## config.mk

```make
export PLATFORM = asap7
export DESIGN_NAME = hazard_ctrl_flat
export DESIGN_NICKNAME = d
export VERILOG_FILES = /design/src/rtl/hazard_ctrl_if.sv /design/src/rtl/hazard_ctrl.sv /design/src/flat_wrapper.sv
export SDC_FILE = /design/constraint.sdc
export NUM_CORES = 1
export LEC_CHECK = 0
export BUFFER_PORTS_ARGS = -buffer_cell BUFx2_ASAP7_75t_R
export CORE_MARGIN = 2.5
export CORE_UTILIZATION = 58
export CORNER = TC
export CTS_CLUSTER_SIZE = 16
export DETAILED_ROUTE_END_ITERATION = 6
export HOLD_SLACK_MARGIN = 8.0
export PLACE_DENSITY = 0.92
export SYNTH_ARGS = -nofsm -noshare
export SYNTH_HDL_FRONTEND = slang
export SYNTH_SLANG_ARGS = --single-unit
```

## constraint.sdc

```tcl
# times in ps, capacitances in fF
create_clock -name clk_i -period 510 [get_ports clk_i]
set_clock_uncertainty 15 [all_clocks]
set_input_delay 0 -clock clk_i [delete_from_list [all_inputs] [get_ports clk_i]]
set_output_delay 0 -clock clk_i [all_outputs]
set_load 0.5 [all_outputs]
```

## src/rtl/hazard_ctrl_if.sv

```systemverilog
// -----------------------------------------------------------------------------
// hazard_ctrl_if
//   Bundles the decode, write-back and branch signals that the hazard
//   controller consumes, and the issue/stall/flush/status signals it returns.
//   master : decode/execute side (drives dec_*, wb_*, br_taken_i)
//   slave  : hazard controller (drives issue_o, stall_o, flush_o, pending_o,
//            stall_cnt_o, err_o)
// -----------------------------------------------------------------------------
interface hazard_ctrl_if #(
    parameter int NUM_REGS = 16
);
    localparam int AW = $clog2(NUM_REGS);

    logic                dec_valid_i;
    logic [AW-1:0]       dec_r1_addr_i;
    logic                dec_r1_used_i;
    logic [AW-1:0]       dec_r2_addr_i;
    logic                dec_r2_used_i;
    logic [AW-1:0]       dec_rd_addr_i;
    logic                dec_wr_i;
    logic                wb_en_i;
    logic [AW-1:0]       wb_addr_i;
    logic                br_taken_i;

    logic                issue_o;
    logic                stall_o;
    logic                flush_o;
    logic [NUM_REGS-1:0] pending_o;
    logic [15:0]         stall_cnt_o;
    logic                err_o;

    modport master (
        output dec_valid_i, dec_r1_addr_i, dec_r1_used_i, dec_r2_addr_i,
               dec_r2_used_i, dec_rd_addr_i, dec_wr_i, wb_en_i, wb_addr_i,
               br_taken_i,
        input  issue_o, stall_o, flush_o, pending_o, stall_cnt_o, err_o
    );

    modport slave (
        input  dec_valid_i, dec_r1_addr_i, dec_r1_used_i, dec_r2_addr_i,
               dec_r2_used_i, dec_rd_addr_i, dec_wr_i, wb_en_i, wb_addr_i,
               br_taken_i,
        output issue_o, stall_o, flush_o, pending_o, stall_cnt_o, err_o
    );
endinterface

```

## src/rtl/hazard_ctrl.sv

```systemverilog
// -----------------------------------------------------------------------------
// hazard_ctrl
//   Decode-stage issue/hazard controller. Tracks in-flight register writes in
//   a per-register counter scoreboard, stalls decode on RAW hazards (with
//   same-cycle write-back bypass), stalls when a destination counter is full,
//   runs the post-branch flush window and counts stall cycles.
// Ports
//   clk_i    : clock
//   reset_i  : asynchronous active-low reset
//   hif      : hazard_ctrl_if.slave
//              in : dec_* (decode instruction), wb_* (write-back), br_taken_i
//              out: issue_o/stall_o (comb), flush_o (registered state),
//                   pending_o, stall_cnt_o (saturating), err_o (sticky)
// -----------------------------------------------------------------------------
module hazard_ctrl #(
    parameter int NUM_REGS     = 16,
    parameter int CNT_W        = 2,
    parameter int FLUSH_CYCLES = 2
) (
    input  logic          clk_i,
    input  logic          reset_i,
    hazard_ctrl_if.slave  hif
);
    localparam int              AW      = $clog2(NUM_REGS);
    localparam logic [CNT_W-1:0] CMAX    = '1;
    localparam logic [CNT_W-1:0] CONE    = CNT_W'(1);
    localparam logic [2:0]       FRELOAD = 3'(FLUSH_CYCLES - 1);

    typedef enum logic {IDLE, FLUSH} state_t;

    state_t              state_q, state_d;
    logic [2:0]          fcnt_q, fcnt_d;

    logic [CNT_W-1:0]    cnt_q [NUM_REGS];
    logic [NUM_REGS-1:0] clr;     // write-back retiring a write to reg i
    logic [NUM_REGS-1:0] set;     // issuing instruction allocates reg i
    logic [NUM_REGS-1:0] busy;    // eff[i] != 0 (count after this cycle's wb)
    logic [NUM_REGS-1:0] wb_err;  // write-back to an idle register

    logic                haz, can_go, issue, stall, flush;
    logic                err_q;
    logic [15:0]         stall_cnt_q;

    // ---------------- scoreboard ----------------
    for (genvar i = 0; i < NUM_REGS; i++) begin : g_reg
        assign clr[i]    = hif.wb_en_i && (hif.wb_addr_i == AW'(i));
        assign set[i]    = issue && hif.dec_wr_i && (hif.dec_rd_addr_i == AW'(i));
        // A write-back this cycle hides the last in-flight write (write-through RF).
        assign busy[i]   = (cnt_q[i] > CONE) || ((cnt_q[i] == CONE) && !clr[i]);
        assign wb_err[i] = clr[i] && (cnt_q[i] == '0);
        assign hif.pending_o[i] = (cnt_q[i] != '0);

        // No overflow: issue is blocked while cnt[rd] is at max.
        always_ff @(posedge clk_i or negedge reset_i) begin
            if (!reset_i)
                cnt_q[i] <= '0;
            else if (set[i] && !clr[i])
                cnt_q[i] <= cnt_q[i] + CONE;
            else if (clr[i] && !set[i] && (cnt_q[i] != '0))
                cnt_q[i] <= cnt_q[i] - CONE;
        end
    end

    assign haz = (hif.dec_r1_used_i && busy[hif.dec_r1_addr_i])
               | (hif.dec_r2_used_i && busy[hif.dec_r2_addr_i])
               | (hif.dec_wr_i && (cnt_q[hif.dec_rd_addr_i] == CMAX));

    // ---------------- branch FSM: state register ----------------
    always_ff @(posedge clk_i or negedge reset_i) begin
        if (!reset_i) begin
            state_q <= IDLE;
            fcnt_q  <= '0;
        end else begin
            state_q <= state_d;
            fcnt_q  <= fcnt_d;
        end
    end

    // ---------------- branch FSM: next state ----------------
    always_comb begin
        state_d = state_q;
        fcnt_d  = fcnt_q;
        case (state_q)
            IDLE: begin
                if (hif.br_taken_i) begin
                    state_d = FLUSH;
                    fcnt_d  = FRELOAD;
                end
            end
            FLUSH: begin
                // A new taken branch restarts the window.
                if (hif.br_taken_i)
                    fcnt_d = FRELOAD;
                else if (fcnt_q == '0)
                    state_d = IDLE;
                else
                    fcnt_d = fcnt_q - 3'd1;
            end
            default: state_d = IDLE;
        endcase
    end

    // ---------------- outputs ----------------
    // Nothing issues in the branch cycle or the flush window, so wrong-path
    // instructions never reach the scoreboard. Reset also blocks issue.
    always_comb begin
        can_go = reset_i && hif.dec_valid_i && (state_q == IDLE) && !hif.br_taken_i;
        issue  = can_go && !haz;
        stall  = can_go && haz;
        flush  = (state_q == FLUSH);
    end

    // ---------------- stall counter / error flag ----------------
    always_ff @(posedge clk_i or negedge reset_i) begin
        if (!reset_i) begin
            stall_cnt_q <= '0;
            err_q       <= 1'b0;
        end else begin
            if (stall && (stall_cnt_q != 16'hFFFF))
                stall_cnt_q <= stall_cnt_q + 16'd1;
            if (|wb_err)
                err_q <= 1'b1;
        end
    end

    assign hif.issue_o     = issue;
    assign hif.stall_o     = stall;
    assign hif.flush_o     = flush;
    assign hif.stall_cnt_o = stall_cnt_q;
    assign hif.err_o       = err_q;

endmodule

```

## src/flat_wrapper.sv

```systemverilog
// flat-port wrapper written by rule: the top's interface ports become plain ports
module hazard_ctrl_flat 
#(
    parameter int NUM_REGS     = 16,
    parameter int CNT_W        = 2,
    parameter int FLUSH_CYCLES = 2
)
  (clk_i, reset_i, hif_dec_valid_i, hif_dec_r1_addr_i, hif_dec_r1_used_i, hif_dec_r2_addr_i, hif_dec_r2_used_i, hif_dec_rd_addr_i, hif_dec_wr_i, hif_wb_en_i, hif_wb_addr_i, hif_br_taken_i, hif_issue_o, hif_stall_o, hif_flush_o, hif_pending_o, hif_stall_cnt_o, hif_err_o);
  hazard_ctrl_if #(.NUM_REGS(NUM_REGS)) hif_i ();
  input  logic clk_i;
  input  logic reset_i;
  input wire logic [$bits(hif_i.dec_valid_i)-1:0] hif_dec_valid_i;
  input wire logic [$bits(hif_i.dec_r1_addr_i)-1:0] hif_dec_r1_addr_i;
  input wire logic [$bits(hif_i.dec_r1_used_i)-1:0] hif_dec_r1_used_i;
  input wire logic [$bits(hif_i.dec_r2_addr_i)-1:0] hif_dec_r2_addr_i;
  input wire logic [$bits(hif_i.dec_r2_used_i)-1:0] hif_dec_r2_used_i;
  input wire logic [$bits(hif_i.dec_rd_addr_i)-1:0] hif_dec_rd_addr_i;
  input wire logic [$bits(hif_i.dec_wr_i)-1:0] hif_dec_wr_i;
  input wire logic [$bits(hif_i.wb_en_i)-1:0] hif_wb_en_i;
  input wire logic [$bits(hif_i.wb_addr_i)-1:0] hif_wb_addr_i;
  input wire logic [$bits(hif_i.br_taken_i)-1:0] hif_br_taken_i;
  output wire logic [$bits(hif_i.issue_o)-1:0] hif_issue_o;
  output wire logic [$bits(hif_i.stall_o)-1:0] hif_stall_o;
  output wire logic [$bits(hif_i.flush_o)-1:0] hif_flush_o;
  output wire logic [$bits(hif_i.pending_o)-1:0] hif_pending_o;
  output wire logic [$bits(hif_i.stall_cnt_o)-1:0] hif_stall_cnt_o;
  output wire logic [$bits(hif_i.err_o)-1:0] hif_err_o;
  assign hif_i.dec_valid_i = hif_dec_valid_i;
  assign hif_i.dec_r1_addr_i = hif_dec_r1_addr_i;
  assign hif_i.dec_r1_used_i = hif_dec_r1_used_i;
  assign hif_i.dec_r2_addr_i = hif_dec_r2_addr_i;
  assign hif_i.dec_r2_used_i = hif_dec_r2_used_i;
  assign hif_i.dec_rd_addr_i = hif_dec_rd_addr_i;
  assign hif_i.dec_wr_i = hif_dec_wr_i;
  assign hif_i.wb_en_i = hif_wb_en_i;
  assign hif_i.wb_addr_i = hif_wb_addr_i;
  assign hif_i.br_taken_i = hif_br_taken_i;
  assign hif_issue_o = hif_i.issue_o;
  assign hif_stall_o = hif_i.stall_o;
  assign hif_flush_o = hif_i.flush_o;
  assign hif_pending_o = hif_i.pending_o;
  assign hif_stall_cnt_o = hif_i.stall_cnt_o;
  assign hif_err_o = hif_i.err_o;
  hazard_ctrl #(.NUM_REGS(NUM_REGS), .CNT_W(CNT_W), .FLUSH_CYCLES(FLUSH_CYCLES)) u_core (.clk_i(clk_i), .reset_i(reset_i), .hif(hif_i));
endmodule
```

## asap7_excerpts/config.mk

```make
# Some lines of asap7/config.mk
# The design's config.mk overrides what is set with ?=.
export DONT_USE_CELLS          = *x1p*_ASAP7* *xp*_ASAP7*
export DONT_USE_CELLS          += SDF* ICG*
export PLACE_DENSITY ?= 0.60
export MIN_ROUTING_LAYER       ?= M2
export MIN_CLK_ROUTING_LAYER   ?= M4
export MAX_ROUTING_LAYER       ?= M7
```

## asap7_excerpts/tech.lef

```lef
# Some lines of asap7/lef/asap7_tech_1x_201209.lef
LAYER M1
  TYPE ROUTING ;
  DIRECTION VERTICAL ;
  PITCH 0.036 ;
  WIDTH 0.018 ;
END M1
LAYER M2
  TYPE ROUTING ;
  DIRECTION HORIZONTAL ;
  WIDTH 0.018 ;
  PITCH 0.045 0.036 ;
END M2
LAYER M3
  TYPE ROUTING ;
  DIRECTION VERTICAL ;
  PITCH 0.036 ;
  WIDTH 0.018 ;
END M3
LAYER M4
  TYPE ROUTING ;
  DIRECTION HORIZONTAL ;
  PITCH 0.048 ;
  WIDTH 0.024 ;
END M4
LAYER M5
  TYPE ROUTING ;
  DIRECTION VERTICAL ;
  PITCH 0.048 ;
  WIDTH 0.024 ;
END M5
LAYER M6
  TYPE ROUTING ;
  DIRECTION HORIZONTAL ;
  PITCH 0.064 ;
  WIDTH 0.032 ;
END M6
LAYER M7
  TYPE ROUTING ;
  DIRECTION VERTICAL ;
  PITCH 0.064 ;
  WIDTH 0.032 ;
  TYPE ROUTING ;
  DIRECTION VERTICAL ;
END M7
# Some lines of asap7/lef/asap7sc7p5t_28_R_1x_220121a.lef
SITE asap7sc7p5t
  CLASS CORE ;
  SIZE 0.054 BY 0.270 ;
END asap7sc7p5t
```

## asap7_excerpts/setRC.tcl

```tcl
# Some lines of asap7/setRC.tcl
# Resistance in kohm and capacitance in fF, per um of wire. Final timing uses extracted values instead.
set_layer_rc -layer M2 -resistance 4.62311E-02 -capacitance 1.84542E-01
set_layer_rc -layer M3 -resistance 3.63251E-02 -capacitance 1.53955E-01
set_layer_rc -layer M4 -resistance 2.03083E-02 -capacitance 1.89434E-01
set_layer_rc -layer M5 -resistance 1.93005E-02 -capacitance 1.71593E-01
set_layer_rc -layer M6 -resistance 1.18619E-02 -capacitance 1.76146E-01
set_layer_rc -layer M7 -resistance 1.25311E-02 -capacitance 1.47030E-01
set_wire_rc -signal -resistance 3.23151E-02 -capacitance 1.73323E-01
set_wire_rc -clock -resistance 5.13971E-02 -capacitance 1.44549E-01
```

## asap7_excerpts/cells.lib

```liberty
/* An excerpt, not the whole library; the values are those that the flow read. Cells: for some kinds
   of gate, the type with the most total area after synthesis (run 1). It also covers part of the
   worst setup path after synthesis (run 1). Delay tables are given for some arcs of that path, cut
   to the rows and columns near its slews and loads. All files have the units and conditions of the
   first. Other cells, attributes and tables are omitted. */
/* asap7/lib/NLDM/asap7sc7p5t_INVBUF_RVT_TT_nldm_220122.lib.gz */
library (asap7sc7p5t_INVBUF_RVT_TT_nldm_211120) {
  delay_model : table_lookup;
  capacitive_load_unit (1,ff);
  leakage_power_unit : "1pW";
  time_unit : "1ps";
  voltage_unit : "1V";
  input_threshold_pct_fall : 50;
  input_threshold_pct_rise : 50;
  nom_temperature : 25;
  nom_voltage : 0.7;
  output_threshold_pct_fall : 50;
  output_threshold_pct_rise : 50;
  slew_lower_threshold_pct_fall : 10;
  slew_lower_threshold_pct_rise : 10;
  slew_upper_threshold_pct_fall : 90;
  slew_upper_threshold_pct_rise : 90;
  operating_conditions (PVT_0P7V_25C) {
    process : 1;
    temperature : 25;
    voltage : 0.7;
  }
  lu_table_template (delay_template_7x7_x1) {
    variable_1 : input_net_transition;
    variable_2 : total_output_net_capacitance;
  }
  cell (INVx1_ASAP7_75t_R) {
    area : 0.04374;
    leakage_power () {
      value : 51.1588;
    }
    pin (Y) {
      direction : output;
      function : "!A";
      timing () {
        related_pin : "A";
        timing_sense : negative_unate;
        timing_type : combinational;
        cell_fall (delay_template_7x7_x1) {
          index_1 ("40, 80, 160");
          index_2 ("0.72, 1.44, 2.88, 5.76");
          values ( \
            "13.269, 17.8226, 24.5832, 35.049", \
            "17.3575, 23.7179, 33.1966, 47.1425", \
            "22.5185, 31.2389, 44.3655, 63.7283" \
          );
        }
      }
    }
    pin (A) {
      direction : input;
      capacitance : 0.619928;
      rise_capacitance : 0.619928;
      fall_capacitance : 0.619647;
    }
  }
}
/* asap7/lib/NLDM/asap7sc7p5t_OA_RVT_TT_nldm_211120.lib.gz */
library (asap7sc7p5t_OA_RVT_TT_nldm_211120) {
  cell (OA211x2_ASAP7_75t_R) {
    area : 0.11664;
    leakage_power () {
      value : 158.446;
    }
    pin (Y) {
      direction : output;
      function : "(A1 * B * C) + (A2 * B * C)";
    }
    pin (A1) {
      direction : input;
      capacitance : 0.488092;
      rise_capacitance : 0.483123;
      fall_capacitance : 0.488092;
    }
    pin (A2) {
      direction : input;
      capacitance : 0.516908;
      rise_capacitance : 0.516651;
      fall_capacitance : 0.516908;
    }
    pin (B) {
      direction : input;
      capacitance : 0.393812;
      rise_capacitance : 0.393812;
      fall_capacitance : 0.387549;
    }
    pin (C) {
      direction : input;
      capacitance : 0.404454;
      rise_capacitance : 0.404454;
      fall_capacitance : 0.395856;
    }
  }
}
/* asap7/lib/NLDM/asap7sc7p5t_SEQ_RVT_TT_nldm_220123.lib */
library (asap7sc7p5t_SEQ_RVT_TT_nldm_220123) {
  lu_table_template (delay_template_7x7) {
    variable_1 : input_net_transition;
    variable_2 : total_output_net_capacitance;
  }
  cell (DFFASRHQNx1_ASAP7_75t_R) {
    area : 0.37908;
    leakage_power () {
      value : 288.555;
    }
    pin (QN) {
      direction : output;
      function : "IQN";
      timing () {
        related_pin : "CLK";
        timing_sense : non_unate;
        timing_type : rising_edge;
        cell_rise (delay_template_7x7) {
          index_1 ("5, 10");
          index_2 ("2.88, 5.76");
          values ( \
            "65.0016, 79.1087", \
            "66.7304, 80.8384" \
          );
        }
      }
    }
    pin (CLK) {
      direction : input;
      capacitance : 0.462899;
      rise_capacitance : 0.462899;
      fall_capacitance : 0.461096;
    }
    pin (D) {
      direction : input;
      capacitance : 0.561679;
      rise_capacitance : 0.561679;
      fall_capacitance : 0.558755;
    }
    pin (RESETN) {
      direction : input;
      capacitance : 0.73979;
      rise_capacitance : 0.73979;
      fall_capacitance : 0.737324;
    }
    pin (SETN) {
      direction : input;
      capacitance : 1.07945;
      rise_capacitance : 1.07724;
      fall_capacitance : 1.07945;
    }
    ff (IQN,IQNN) {
      clear : "!SETN";
      clocked_on : "CLK";
      next_state : "!D";
      preset : "!RESETN";
    }
  }
}
/* asap7/lib/NLDM/asap7sc7p5t_SIMPLE_RVT_TT_nldm_211120.lib.gz */
library (asap7sc7p5t_SIMPLE_RVT_TT_nldm_211120) {
  lu_table_template (delay_template_7x7_x1) {
    variable_1 : input_net_transition;
    variable_2 : total_output_net_capacitance;
  }
  cell (AND3x1_ASAP7_75t_R) {
    area : 0.08748;
    leakage_power () {
      value : 100.76;
    }
    pin (Y) {
      direction : output;
      function : "(A * B * C)";
    }
    pin (A) {
      direction : input;
      capacitance : 0.589755;
      rise_capacitance : 0.589102;
      fall_capacitance : 0.589755;
    }
    pin (B) {
      direction : input;
      capacitance : 0.553015;
      rise_capacitance : 0.553015;
      fall_capacitance : 0.541101;
    }
    pin (C) {
      direction : input;
      capacitance : 0.55229;
      rise_capacitance : 0.55229;
      fall_capacitance : 0.539277;
    }
  }
  cell (NAND2x1_ASAP7_75t_R) {
    area : 0.08748;
    leakage_power () {
      value : 91.2355;
    }
    pin (Y) {
      direction : output;
      function : "(!A) + (!B)";
    }
    pin (A) {
      direction : input;
      capacitance : 0.990183;
      rise_capacitance : 0.990183;
      fall_capacitance : 0.953971;
    }
    pin (B) {
      direction : input;
      capacitance : 0.990331;
      rise_capacitance : 0.988843;
      fall_capacitance : 0.990331;
    }
  }
  cell (NAND3x1_ASAP7_75t_R) {
    area : 0.16038;
    pin (Y) {
      direction : output;
      function : "(!A) + (!B) + (!C)";
      timing () {
        related_pin : "C";
        timing_sense : negative_unate;
        timing_type : combinational;
        cell_rise (delay_template_7x7_x1) {
          index_1 ("10, 20");
          index_2 ("0.72, 1.44");
          values ( \
            "15.9856, 19.0814", \
            "19.6811, 22.6392" \
          );
        }
      }
    }
    pin (A) {
      direction : input;
      capacitance : 1.29358;
      rise_capacitance : 1.29249;
      fall_capacitance : 1.29358;
    }
    pin (B) {
      direction : input;
      capacitance : 1.26033;
      rise_capacitance : 1.26033;
      fall_capacitance : 1.20717;
    }
    pin (C) {
      direction : input;
      capacitance : 1.208;
      rise_capacitance : 1.208;
      fall_capacitance : 1.14982;
    }
  }
  cell (OR5x1_ASAP7_75t_R) {
    area : 0.11664;
    pin (Y) {
      direction : output;
      function : "(A) + (B) + (C) + (D) + (E)";
      timing () {
        related_pin : "D";
        timing_sense : positive_unate;
        timing_type : combinational;
        cell_fall (delay_template_7x7_x1) {
          index_1 ("5, 10, 20");
          index_2 ("1.44, 2.88, 5.76");
          values ( \
            "49.2115, 56.4954, 68.3549", \
            "50.3696, 57.6235, 69.4994", \
            "52.3726, 59.6515, 71.5095" \
          );
        }
      }
    }
    pin (A) {
      direction : input;
      capacitance : 0.516661;
      rise_capacitance : 0.516661;
      fall_capacitance : 0.515297;
    }
    pin (B) {
      direction : input;
      capacitance : 0.469667;
      rise_capacitance : 0.458156;
      fall_capacitance : 0.469667;
    }
    pin (C) {
      direction : input;
      capacitance : 0.468006;
      rise_capacitance : 0.456165;
      fall_capacitance : 0.468006;
    }
    pin (D) {
      direction : input;
      capacitance : 0.468636;
      rise_capacitance : 0.457041;
      fall_capacitance : 0.468636;
    }
    pin (E) {
      direction : input;
      capacitance : 0.505944;
      rise_capacitance : 0.493509;
      fall_capacitance : 0.505944;
    }
  }
}
```

# Cells and area after synthesis (run 1), for the excerpt's cell types
# synth_cell_usage
cell	n	total_area_um2
DFFASRHQNx1	53	20.091
NAND2x1	74	6.474
AND3x1	56	4.899
OA211x2	30	3.499
INVx1	70	3.062
OR5x1	19	2.216
NAND3x1	3	0.481
types not in the excerpt (31)	266	28.621
all cells	571	69.342

# Worst setup path after synthesis (run 1), arc by arc
# No wires, ideal clock.
# synth_launch
path_type	register -> register
launch_clock_arrival_ps	0.0
# synth_arcs
cell	arc	edges	input_transition_ps	load_fF	arc_delay_ps	out_arrival_ps
DFFASRHQNx1	CLK to QN	rise to rise	0.0	4.69	72.1	72.1
INVx1	A to Y	rise to fall	54.4	1.95	22.7	94.8
OA211x2	A1 to Y	fall to fall	25.3	0.55	34.1	129.0
OR3x1	C to Y	fall to fall	12.5	0.49	28.5	157.4
AND5x1	E to Y	fall to fall	10.5	0.57	24.5	181.9
AO21x1	B to Y	fall to fall	8.3	0.44	20.4	202.4
AO221x1	A2 to Y	fall to fall	8.1	1.20	32.6	235.0
BUFx6f	A to Y	fall to fall	15.5	5.07	21.3	256.4
OR5x1	D to Y	fall to fall	10.5	2.93	57.9	314.3
OR4x1	D to Y	fall to fall	31.8	1.15	44.0	358.3
NAND3x1	C to Y	fall to rise	17.2	0.56	18.0	376.3
# synth_path_end
arrival_ps	376.3
t_required_ps	467.4
path_slack_ps	91.1

==> results.json, run 1 <==
{
  "synth_area_per_cell_sq_um": 0.121,
  "die_w_um": 15.9,
  "synth_top_area_share": 0.290,
  "nFillCells": 574,
  "firstDrtPassIters": 4,
  "power_density_nw_per_um2": 5080,
  "status": "complete, no violations",
  "clock_latency_ps": 63,
  "routabilityCongestion": 0.667,
  "cp-end-kind": "flip-flop",
  "synthArstFlopShare": 1.00,
  "cts_root_buf": "BUFx4",
  "crit_arrival_ps": 512,
  "fmax_mhz": 2100,
  "grt_pass1_wl_mm": 2.68,
  "syn2layout_area_growth_pct": 14.7,
  "synth_warnings": 1,
  "dieArea_sq_um": 254,
  "worstMarginPinSlew_ps": 187,
  "crit_required_ps": 546,
  "vias": 6125,
  "routed_wl_mm": 1.74,
  "clkSinkCount": 53,
  "min_from": "hif_br_taken_i",
  "num_antenna_cells": 0,
  "min_period_ps": 476,
  "grt_max_degree": 42,
  "start_util": 0.607,
  "wl_m4_um": 266,
  "critPathMaxFanout": 11,
  "critPathLaunchType": "flip-flop",
  "crit_start": "u_core.cnt_q[19]$_DFFE_PN0P_",
  "fin_crit_sh": 0.932,
  "yosys_register_bits": 53,
  "cts_tree": "built",
  "ys_seq_area_frac": 0.290,
  "wl_m3_um": 891,
  "grt_overflow_total": 0,
  "drtIter0Drc": 274,
  "cts_buffer_depth": 2,
  "ant_nets": 0,
  "rows": 39,
  "rsz0062_at_grt": "false",
  "final_critical_path_setup_slack_ps": 34.5,
  "netlist_top_cells_area": "DFFASRHQNx1 (29%), NAND2x1 (9.3%), AND3x1 (7.1%)",
  "layout-drive-gt1-share": 0.332,
  "vias_per_cell": 7.85,
  "htree_levels": 2,
  "synth_commonest_cells": "NAND2x1 (74), INVx1 (70), AND3x1 (56), DFFASRHQNx1 (53), OA211x2 (30)",
  "yosysTopAreaCell": "DFFASRHQNx1",
  "dieHeight_um": 15.9,
  "leakagePower_nw": 59.7,
  "dp_hpwl_mm": 1.35,
  "io_pins": 60,
  "synth_most_common_cell": "NAND2x1",
  "drc": 0,
  "syn_inst": 571,
  "fin_setup_tns_ps": 0,
  "port_buffers": 59,
  "numCtsBuffers": 5,
  "place_ws_ps": 60.1,
  "wl_m2_um": 508,
  "crit_type": "reg -> reg",
  "irDropWorstVdd_v": 0.00337,
  "maxSlewHeadroom": 0.417,
  "wl_per_cell_um": 2.23,
  "setup_violations": 0,
  "netlist_area_sq_um": 69.3,
  "drv_slew": 0,
  "synth_cell_types": 38,
  "fin_nets": 725,
  "r2r-start": "u_core.cnt_q[19]$_DFFE_PN0P_",
  "hold_viol": 0,
  "cap_violations": 0,
  "path_clk_slew_ps": 35,
  "grt_use_total": 0.0810,
  "min_path_type": "in -> reg",
  "synth_ff_type": "DFFASRHQNx1",
  "core-area_sq_um": 114,
  "grt_pass1_vias": 5428
}
## state kept, by name, indices dropped and copies added (netlist names)
| register | cells |
|---|---|
| u_core.cnt_q | 32 |
| u_core.hif.stall_cnt_o | 16 |
| u_core.hif.flush_o | 1 |
| u_core.hif.err_o | 1 |
| u_core.fcnt_q | 3 |
## cell usage in the layout, fill, tap and decap left out, drive strengths merged, types with 19 or more instances in the layout
cell type and n:
OR3 21, AO21 20, INV 76, AND3 56, OR5 19, NOR2 25, OR2 19, TIEHI 53
BUF 111, OA211 30, NAND2 74, DFFASRHQN 53, AND2 27
## per-stage QoR
| step | utilization | hold slack [ps] | instance area, sq um | instances | power, mW |
|---|---|---|---|---|---|
| global route | 0.696 | 11.4 | 79.5 | 780 | 0.418 |
| global placement | 0.664 | 5.35 | 75.9 | 737 | 0.326 |
| finish | 0.696 | 10.6 | 79.5 | 780 | 0.404 |
| CTS | 0.696 | 10.4 | 79.5 | 780 | 0.404 |
| floorplan | - | -36.2 | 71.6 | 623 | 0.285 |
| detailed placement | 0.664 | 7.54 | 75.9 | 737 | 0.331 |
## kinds of logic after synthesis
family	Yosys count	share of synthesized area
simple gates	280	0.382
buf+inv	109	0.0959
other cells	1	0.000631
xor+xnor	14	0.0324
flops	53	0.290
compound gates	114	0.200
## timing repair
action,4_1_cts,5_1_grt
gates resized for setup,0,0
endpoints found under the hold margin,79,0
setup buffers,0,0
hold buffers,35,0
## layer usage
metal  track usage  up-vias  share of wire
M7               0        -              0
M6               0        0              0
M5          0.0204        2          0.043
M4          0.0249       86           0.15
M3           0.174      597           0.51
M2           0.171     3224           0.29
M1               -     2216              -
## worst max-delay path: stages, from the launching register on
cell and delay, ps:
DFFASRHQNx1 86, INVx1 20, OR5x1 47, AND3x1 23
OR4x1 40, AND4x1 20, AO221x1 48, BUFx3 37
OR5x1 60, AO21x1 32, NAND2x1 12, BUFx2 19
## layout make-up
cell class,count,area [sq um],share of cell area
clock buffers,5,0.510,0.00642
clock inverters,3,0.525,0.00660
inverters,74,3.34,0.0420
multi-input cells,408,42.6,0.535
flip-flops and latches,53,20.1,0.253
well taps,78,2.27,0.0286
tie cells,53,2.32,0.0292
repair buffers,106,7.90,0.0994
## final timing paths
path | end | cells after the start | slack (ps)
max in group asynchronous | u_core.hif.stall_cnt_o[9]$_DFFE_PN0P_ | 8 | 341
max reg2reg | u_core.cnt_q[16]$_DFFE_PN0P_ | 11 | 34
min in group asynchronous | u_core.cnt_q[13]$_DFFE_PN0P_ | 7 | 19
max | u_core.cnt_q[16]$_DFFE_PN0P_ | 11 | 34
min reg2reg | u_core.hif.stall_cnt_o[8]$_DFFE_PN0P_ | 1 | 52
min | u_core.fcnt_q[1]$_DFFE_PN0P_ | 7 | 11
## power by group
part | total (mW) | leakage [nW] | switching, mW | internal [mW]
Combinational | 0.185 | 49.9 | 0.0926 | 0.0927
Clock | 0.0705 | 1.06 | 0.0479 | 0.0226
Sequential | 0.148 | 8.71 | 0.0262 | 0.122
Total | 0.404 | 59.7 | 0.167 | 0.237
(Power assumes the default switching activity.)
==> run 2: changes to the inputs <==
- ABC_AREA: default -> 1
- PLACE_DENSITY: 0.92 -> 0.91
==> run 2 against run 1 <==
Against the previous run: global-route usage fell by 0.44 points; largest cell class unchanged; die area rose by 4.5%; maximum frequency fell by 3.2%; critical path depth rose by 7.
==> results.json, run 2 <==
{
  "die_w_um": 16.3,
  "fin_setup_tns_ps": 0,
  "drc": 0,
  "yosysTopAreaCell": "DFFASRHQNx1",
  "ctsResizeCount": 0,
  "syn2layout_area_growth_pct": 15.3,
  "synth_ff_type": "DFFASRHQNx1",
  "synth_most_common_cell": "INVx1",
  "worstMarginPinSlew_ps": 119,
  "setup_violations": 0,
  "synthArstFlopShare": 1.00,
  "cap_violations": 0,
  "crit_path_cell_trace": "NOR2x2 > NAND2x2 > NOR2x2 > NAND2x1 > NOR2x1 > NAND2x1 > NOR2x1 > NAND2x1 > NOR2x1 > NAND2x1 > NOR2x1 > AND2x4 > NAND2x2 > NOR2x2 > AOI21x1 > BUFx6f > NAND2x1 > XOR2x2",
  "fin_nets": 763,
  "power_density_nw_per_um2": 5350,
  "rsz0062_at_grt": "false",
  "max_stage_delay_ps": 80,
  "dp_hpwl_mm": 1.32,
  "slowest_stage": "DFFASRHQNx1",
  "status": "complete, no violations",
  "vias_per_cell": 7.07,
  "grt_use_total": 0.0766,
  "min_path_type": "in -> async",
  "grt_pass1_vias": 5254,
  "syn_inst": 604,
  "io_pins": 60,
  "min_period_ps": 491,
  "start_util": 0.595,
  "critPathLaunchType": "flip-flop",
  "synth_warnings": 1,
  "critical_path.most_common_cell": "NAND2x1",
  "drv_slew": 0,
  "drtIter0Drc": 107,
  "vias": 5810,
  "irDropWorstVdd_v": 0.00322,
  "wl_per_cell_um": 2.02,
  "fin_crit_sh": 0.963,
  "ys_seq_area_frac": 0.272,
  "firstDrtPassIters": 4,
  "routed_wl_mm": 1.66,
  "clkSinkCount": 53,
  "crit_start": "u_core.hif.stall_cnt_o[1]$_DFFE_PN0P_",
  "htree_levels": 2,
  "leakagePower_nw": 61.8,
  "cts_buffer_depth": 2,
  "cts_tree": "built",
  "synth_cell_types": 32,
  "hold_viol": 0,
  "grt_pass1_wl_mm": 2.65,
  "grt_max_degree": 30,
  "synth_top_area_share": 0.272,
  "crit_type": "reg -> reg",
  "grt_overflow_total": 0,
  "numCtsBuffers": 5,
  "crit_required_ps": 542,
  "cts_root_buf": "BUFx4",
  "timing.hold.ws_ps": 13.8,
  "netlist_area_sq_um": 74.0,
  "fmax_mhz": 2040,
  "synth_commonest_cells": "INVx1 (104), OAI21x1 (76), NAND2x1 (72), AOI21x1 (60), DFFASRHQNx1 (53)",
  "critPathMaxFanout": 23,
  "num_antenna_cells": 0,
  "core-area_sq_um": 124,
  "maxSlewHeadroom": 0.628,
  "routabilityCongestion": 0.604,
  "synth_area_per_cell_sq_um": 0.122,
  "largest_reg_flops": 32,
  "ant_nets": 0,
  "top_register": "u_core.cnt_q",
  "r2r-start": "u_core.hif.stall_cnt_o[1]$_DFFE_PN0P_",
  "clock_latency_ps": 64,
  "final_common_cell": "INVx1",
  "dieArea_sq_um": 265,
  "cp-end-kind": "flip-flop",
  "dieHeight_um": 16.3,
  "layout-drive-gt1-share": 0.245,
  "rows": 41,
  "final_cell_mix": "INVx1 (104), BUFx2 (92), OAI21x1 (76)",
  "port_buffers": 59,
  "crit_arrival_ps": 523,
  "yosys_register_bits": 53,
  "netlist_top_cells_area": "DFFASRHQNx1 (27%), OAI21x1 (12%), AOI21x1 (9.5%)",
  "path_clk_slew_ps": 31,
  "cts_setup_buffers": 0,
  "path_delay_family": "simple AND/OR/NAND/NOR gates",
  "worst-path-buf-inv": 1
}
-- run 2: changes by cell type in the layout (fill, tap and decap cells not counted), moves of 19 or more --
cell     delta
INVx1      +34
AOI21x1    +57
OR2x2      -19
XOR2x2     +24
AND3x1     -44
NOR2x1     +24
OAI21x1    +61
OA211x2    -30
-- run 2: what timing repair did --
item,CTS,global route
endpoints found under the hold margin,77,0
endpoints found under the setup margin,0,0
hold buffers,33,0
-- run 2: area by class of cell --
class	instances	area (sq um)
clock inverters	2	0.408
tie cells	53	2.32
well taps	82	2.39
clock buffers	6	0.685
multi-input cells	423	47.5
flip-flops and latches	53	20.1
inverters	107	4.74
repair buffers	96	7.17
fillers	574	39.0
-- run 2: power breakdown --
group,internal [mW],switching [mW],leakage (nW)
clock,0.0269,0.0434,1.08
sequential,0.133,0.0429,9.00
combinational,0.0996,0.110,51.8
-- run 2: path summary, 6_finish.rpt --
kind,endpoint,depth (start not counted),slack [ps]
min reg2reg,u_core.fcnt_q[0]$_DFFE_PN0P_,1,47
max reg2reg,u_core.hif.stall_cnt_o[8]$_DFFE_PN0P_,18,19
max in group asynchronous,u_core.cnt_q[24]$_DFFE_PN0P_,7,360
min,u_core.cnt_q[6]$_DFFE_PN0P_,6,14
min in group clk_i,u_core.hif.flush_o$_DFF_PN0_,7,15
max,u_core.hif.stall_cnt_o[8]$_DFFE_PN0P_,18,19
-- run 2: cell families (layout without fill, tap and decap cells) --
family / Yosys count / count (layout) / share of synthesized area
AND/OR/NAND/NOR: 221 / 221 / 0.309
AO/OA/AOI/OAI: 177 / 177 / 0.279
buffers and inverters: 127 / 211 / 0.0857
flip-flops: 53 / 53 / 0.272
XOR/XNOR: 25 / 25 / 0.0544
other: 1 / 53 / 0.000591
-- run 2: stage by stage --
step           instance area (sq um)  instances  total power [mW]   util  setup slack (ps)
2_1_floorplan                   76.2        656             0.337      -              47.2
3_3_place_gp                    81.8        781             0.379  0.658              44.1
3_5_place_dp                    81.8        781             0.385  0.658              28.9
4_1_cts                         85.3        822             0.457  0.686              22.6
5_1_grt                         85.3        822             0.475  0.686              4.21
6_report                        85.3        822             0.457  0.686              18.8
-- run 2: metal layers --
metal / wire length (um) / GRT usage
M4: 193 / 0.0234
M6: 1 / 0
M3: 877 / 0.166
M2: 529 / 0.159
M7: 0 / 0
M5: 61 / 0.0204
-- run 2: tightest hold or removal path, delay by kind of cell --
kind	cells	cell delay [ps]
buffers and inverters	6	125
==> run 3: changes to the inputs <==
--- a/config.mk
+++ b/config.mk
@@ -15,4 +15,5 @@
 export HOLD_SLACK_MARGIN = 8.0
 export PLACE_DENSITY = 0.91
+export REMOVE_ABC_BUFFERS = 1
 export SYNTH_ARGS = -nofsm -noshare
 export SYNTH_HDL_FRONTEND = slang
--- a/constraint.sdc
+++ b/constraint.sdc
@@ -4,3 +4,3 @@
 set_input_delay 0 -clock clk_i [delete_from_list [all_inputs] [get_ports clk_i]]
 set_output_delay 0 -clock clk_i [all_outputs]
-set_load 0.5 [all_outputs]
+set_load 5 [all_outputs]
==> run 3 against run 2 <==
Against the previous run: non-clock buffer count rose by 3; sequential power about the same; critical endpoint unchanged; critical path type unchanged; wire length decreased by 0.42%; power grew 8.0%.
==> results.json, run 3 (synthesized netlist as in run 2, its figures left out) <==
{
  "grt_pass1_wl_mm": 2.62,
  "final_cells": 825,
  "grt_overflow_total": 0,
  "crit_path_cell_trace": "NOR2x2 > NAND2x2 > NOR2x2 > NAND2x1 > NOR2x1 > NAND2x1 > NOR2x1 > NAND2x1 > NOR2x1 > NAND2x1 > NOR2x1 > AND2x4 > NAND2x2 > NOR2x2 > AOI21x1 > BUFx6f > NAND2x1 > XOR2x2",
  "rsz0062_at_grt": "false",
  "numCtsBuffers": 5,
  "syn2layout_area_growth_pct": 15.9,
  "routed_wl_mm": 1.66,
  "path_clk_slew_ps": 33,
  "vias": 5768,
  "vias_per_cell": 6.99,
  "setup_violations": 0,
  "wl_m4_um": 198,
  "layout-drive-gt1-share": 0.248,
  "cap_violations": 0,
  "place_area_sq_um": 81.8,
  "fmax_mhz": 2070,
  "top_register": "u_core.cnt_q",
  "fin_nets": 766,
  "routabilityCongestion": 0.608,
  "wl_per_cell_um": 2.01,
  "r2r-start": "u_core.hif.stall_cnt_o[1]$_DFFE_PN0P_",
  "dieHeight_um": 16.3,
  "final_cell_mix": "INVx1 (104), BUFx2 (95), OAI21x1 (76)",
  "final_area_sq_um": 85.7,
  "hold_viol": 0,
  "clkSinkCount": 53,
  "drv_slew": 0,
  "power_density_nw_per_um2": 5750,
  "drc": 0,
  "grt_use_total": 0.0749,
  "grt_max_degree": 40,
  "crit_required_ps": 543,
  "critPathMaxFanout": 23,
  "start_util": 0.595,
  "cts_tree": "built",
  "dpl.cell_count": 781,
  "crit_type": "reg -> reg",
  "cts_root_buf": "BUFx4",
  "num_antenna_cells": 0,
  "crit_arrival_ps": 516,
  "irDropWorstVdd_v": 0.00356,
  "max_stage_delay_ps": 79,
  "path_delay_family": "simple AND/OR/NAND/NOR gates",
  "r2r_slack_ps": 27,
  "worst-path-buf-inv": 1,
  "dieArea_sq_um": 265,
  "min_path_type": "in -> async",
  "wl_m2_um": 493,
  "dp_hpwl_mm": 1.32,
  "min_period_ps": 483,
  "finalPower_mw": 0.493,
  "slowest_stage": "DFFASRHQNx1",
  "drtIter0Drc": 167,
  "fin_crit_sh": 0.947,
  "critical_path.most_common_cell": "NAND2x1",
  "htree_levels": 2,
  "core-area_sq_um": 124,
  "die_w_um": 16.3,
  "status": "complete, no violations",
  "nFillCells": 574,
  "r2r.worst_path.cells": 18,
  "worstMarginPinSlew_ps": 118,
  "ant_nets": 0,
  "worst_r2r_endpoint": "u_core.hif.stall_cnt_o[8]$_DFFE_PN0P_",
  "firstDrtPassIters": 4,
  "cp-end-kind": "flip-flop",
  "wl_m3_um": 903,
  "clock_latency_ps": 63,
  "port_buffers": 59,
  "final_common_cell": "INVx1",
  "rows": 41,
  "leakagePower_nw": 62.2,
  "grt_pass1_vias": 5377,
  "cts_buffer_depth": 2,
  "largest_reg_flops": 32,
  "io_pins": 60,
  "critPathLaunchType": "flip-flop",
  "maxSlewHeadroom": 0.632
}
-- run 3: per-layer routing --
metal | up-vias | share of wire | global-route usage
M7 | - | 0.00060 | 0
M6 | 2 | 0 | 0
M5 | 2 | 0.035 | 0.0174
M4 | 65 | 0.12 | 0.0221
M3 | 422 | 0.55 | 0.170
M2 | 3101 | 0.30 | 0.150
M1 | 2176 | - | -
-- run 3: how the worst max path moves through the flow --
stage / startpoint / endpoint / slack [ps] / cells after the start
after global routing: u_core.hif.stall_cnt_o[1]$_DFFE_PN0P_ / u_core.hif.stall_cnt_o[4]$_DFFE_PN0P_ / 12 / 18
after floorplan: u_core.hif.stall_cnt_o[1]$_DFFE_PN0P_ / u_core.hif.stall_cnt_o[1]$_DFFE_PN0P_ / -7 / 17
final: u_core.hif.stall_cnt_o[1]$_DFFE_PN0P_ / u_core.hif.stall_cnt_o[8]$_DFFE_PN0P_ / 27 / 18
after CTS: u_core.hif.stall_cnt_o[1]$_DFFE_PN0P_ / u_core.hif.stall_cnt_o[4]$_DFFE_PN0P_ / 28 / 18
after detailed placement: u_core.hif.stall_cnt_o[1]$_DFFE_PN0P_ / u_core.hif.stall_cnt_o[4]$_DFFE_PN0P_ / 33 / 18
after global placement: u_core.hif.stall_cnt_o[1]$_DFFE_PN0P_ / u_core.hif.stall_cnt_o[8]$_DFFE_PN0P_ / 44 / 18
-- run 3: layout make-up --
class                   instances  area [sq um]  area share
inverters                     107          4.74      0.0553
multi-input cells             423          47.5       0.554
well taps                      82          2.39      0.0279
clock inverters                 3         0.773     0.00902
clock buffers                   5         0.510     0.00595
flip-flops and latches         53          20.1       0.234
repair buffers                 99          7.39      0.0863
tie cells                      53          2.32      0.0271
-- run 3: per-stage QoR --
| step | setup TNS (ps) | hold slack [ps] | utilization | setup WS (ps) |
|---|---|---|---|---|
| floorplan | -41.5 | -36.2 | - | -6.95 |
| global placement | 0 | -2.95 | 0.658 | 44.2 |
| detailed placement | 0 | -2.79 | 0.658 | 32.6 |
| CTS | 0 | 8.55 | 0.689 | 27.9 |
| global route | 0 | 9.01 | 0.689 | 11.5 |
| finish | 0 | 6.34 | 0.689 | 27.1 |
-- run 3: power breakdown --
part | internal (mW) | switching (mW)
combinational | 0.101 | 0.145
clock | 0.0227 | 0.0489
sequential | 0.133 | 0.0426
-- run 3: timing repair --
item | 4_1_cts | 5_1_grt
endpoints found under the hold margin | 77 | 0
hold buffers | 36 | 0
setup buffers | 0 | 0
resized for setup | 0 | 0
-- run 3: tightest hold or removal path, cell delays in order --
cell,delay [ps]
BUFx2,13
BUFx2,15
BUFx2,15
BUFx2,22
BUFx3,58
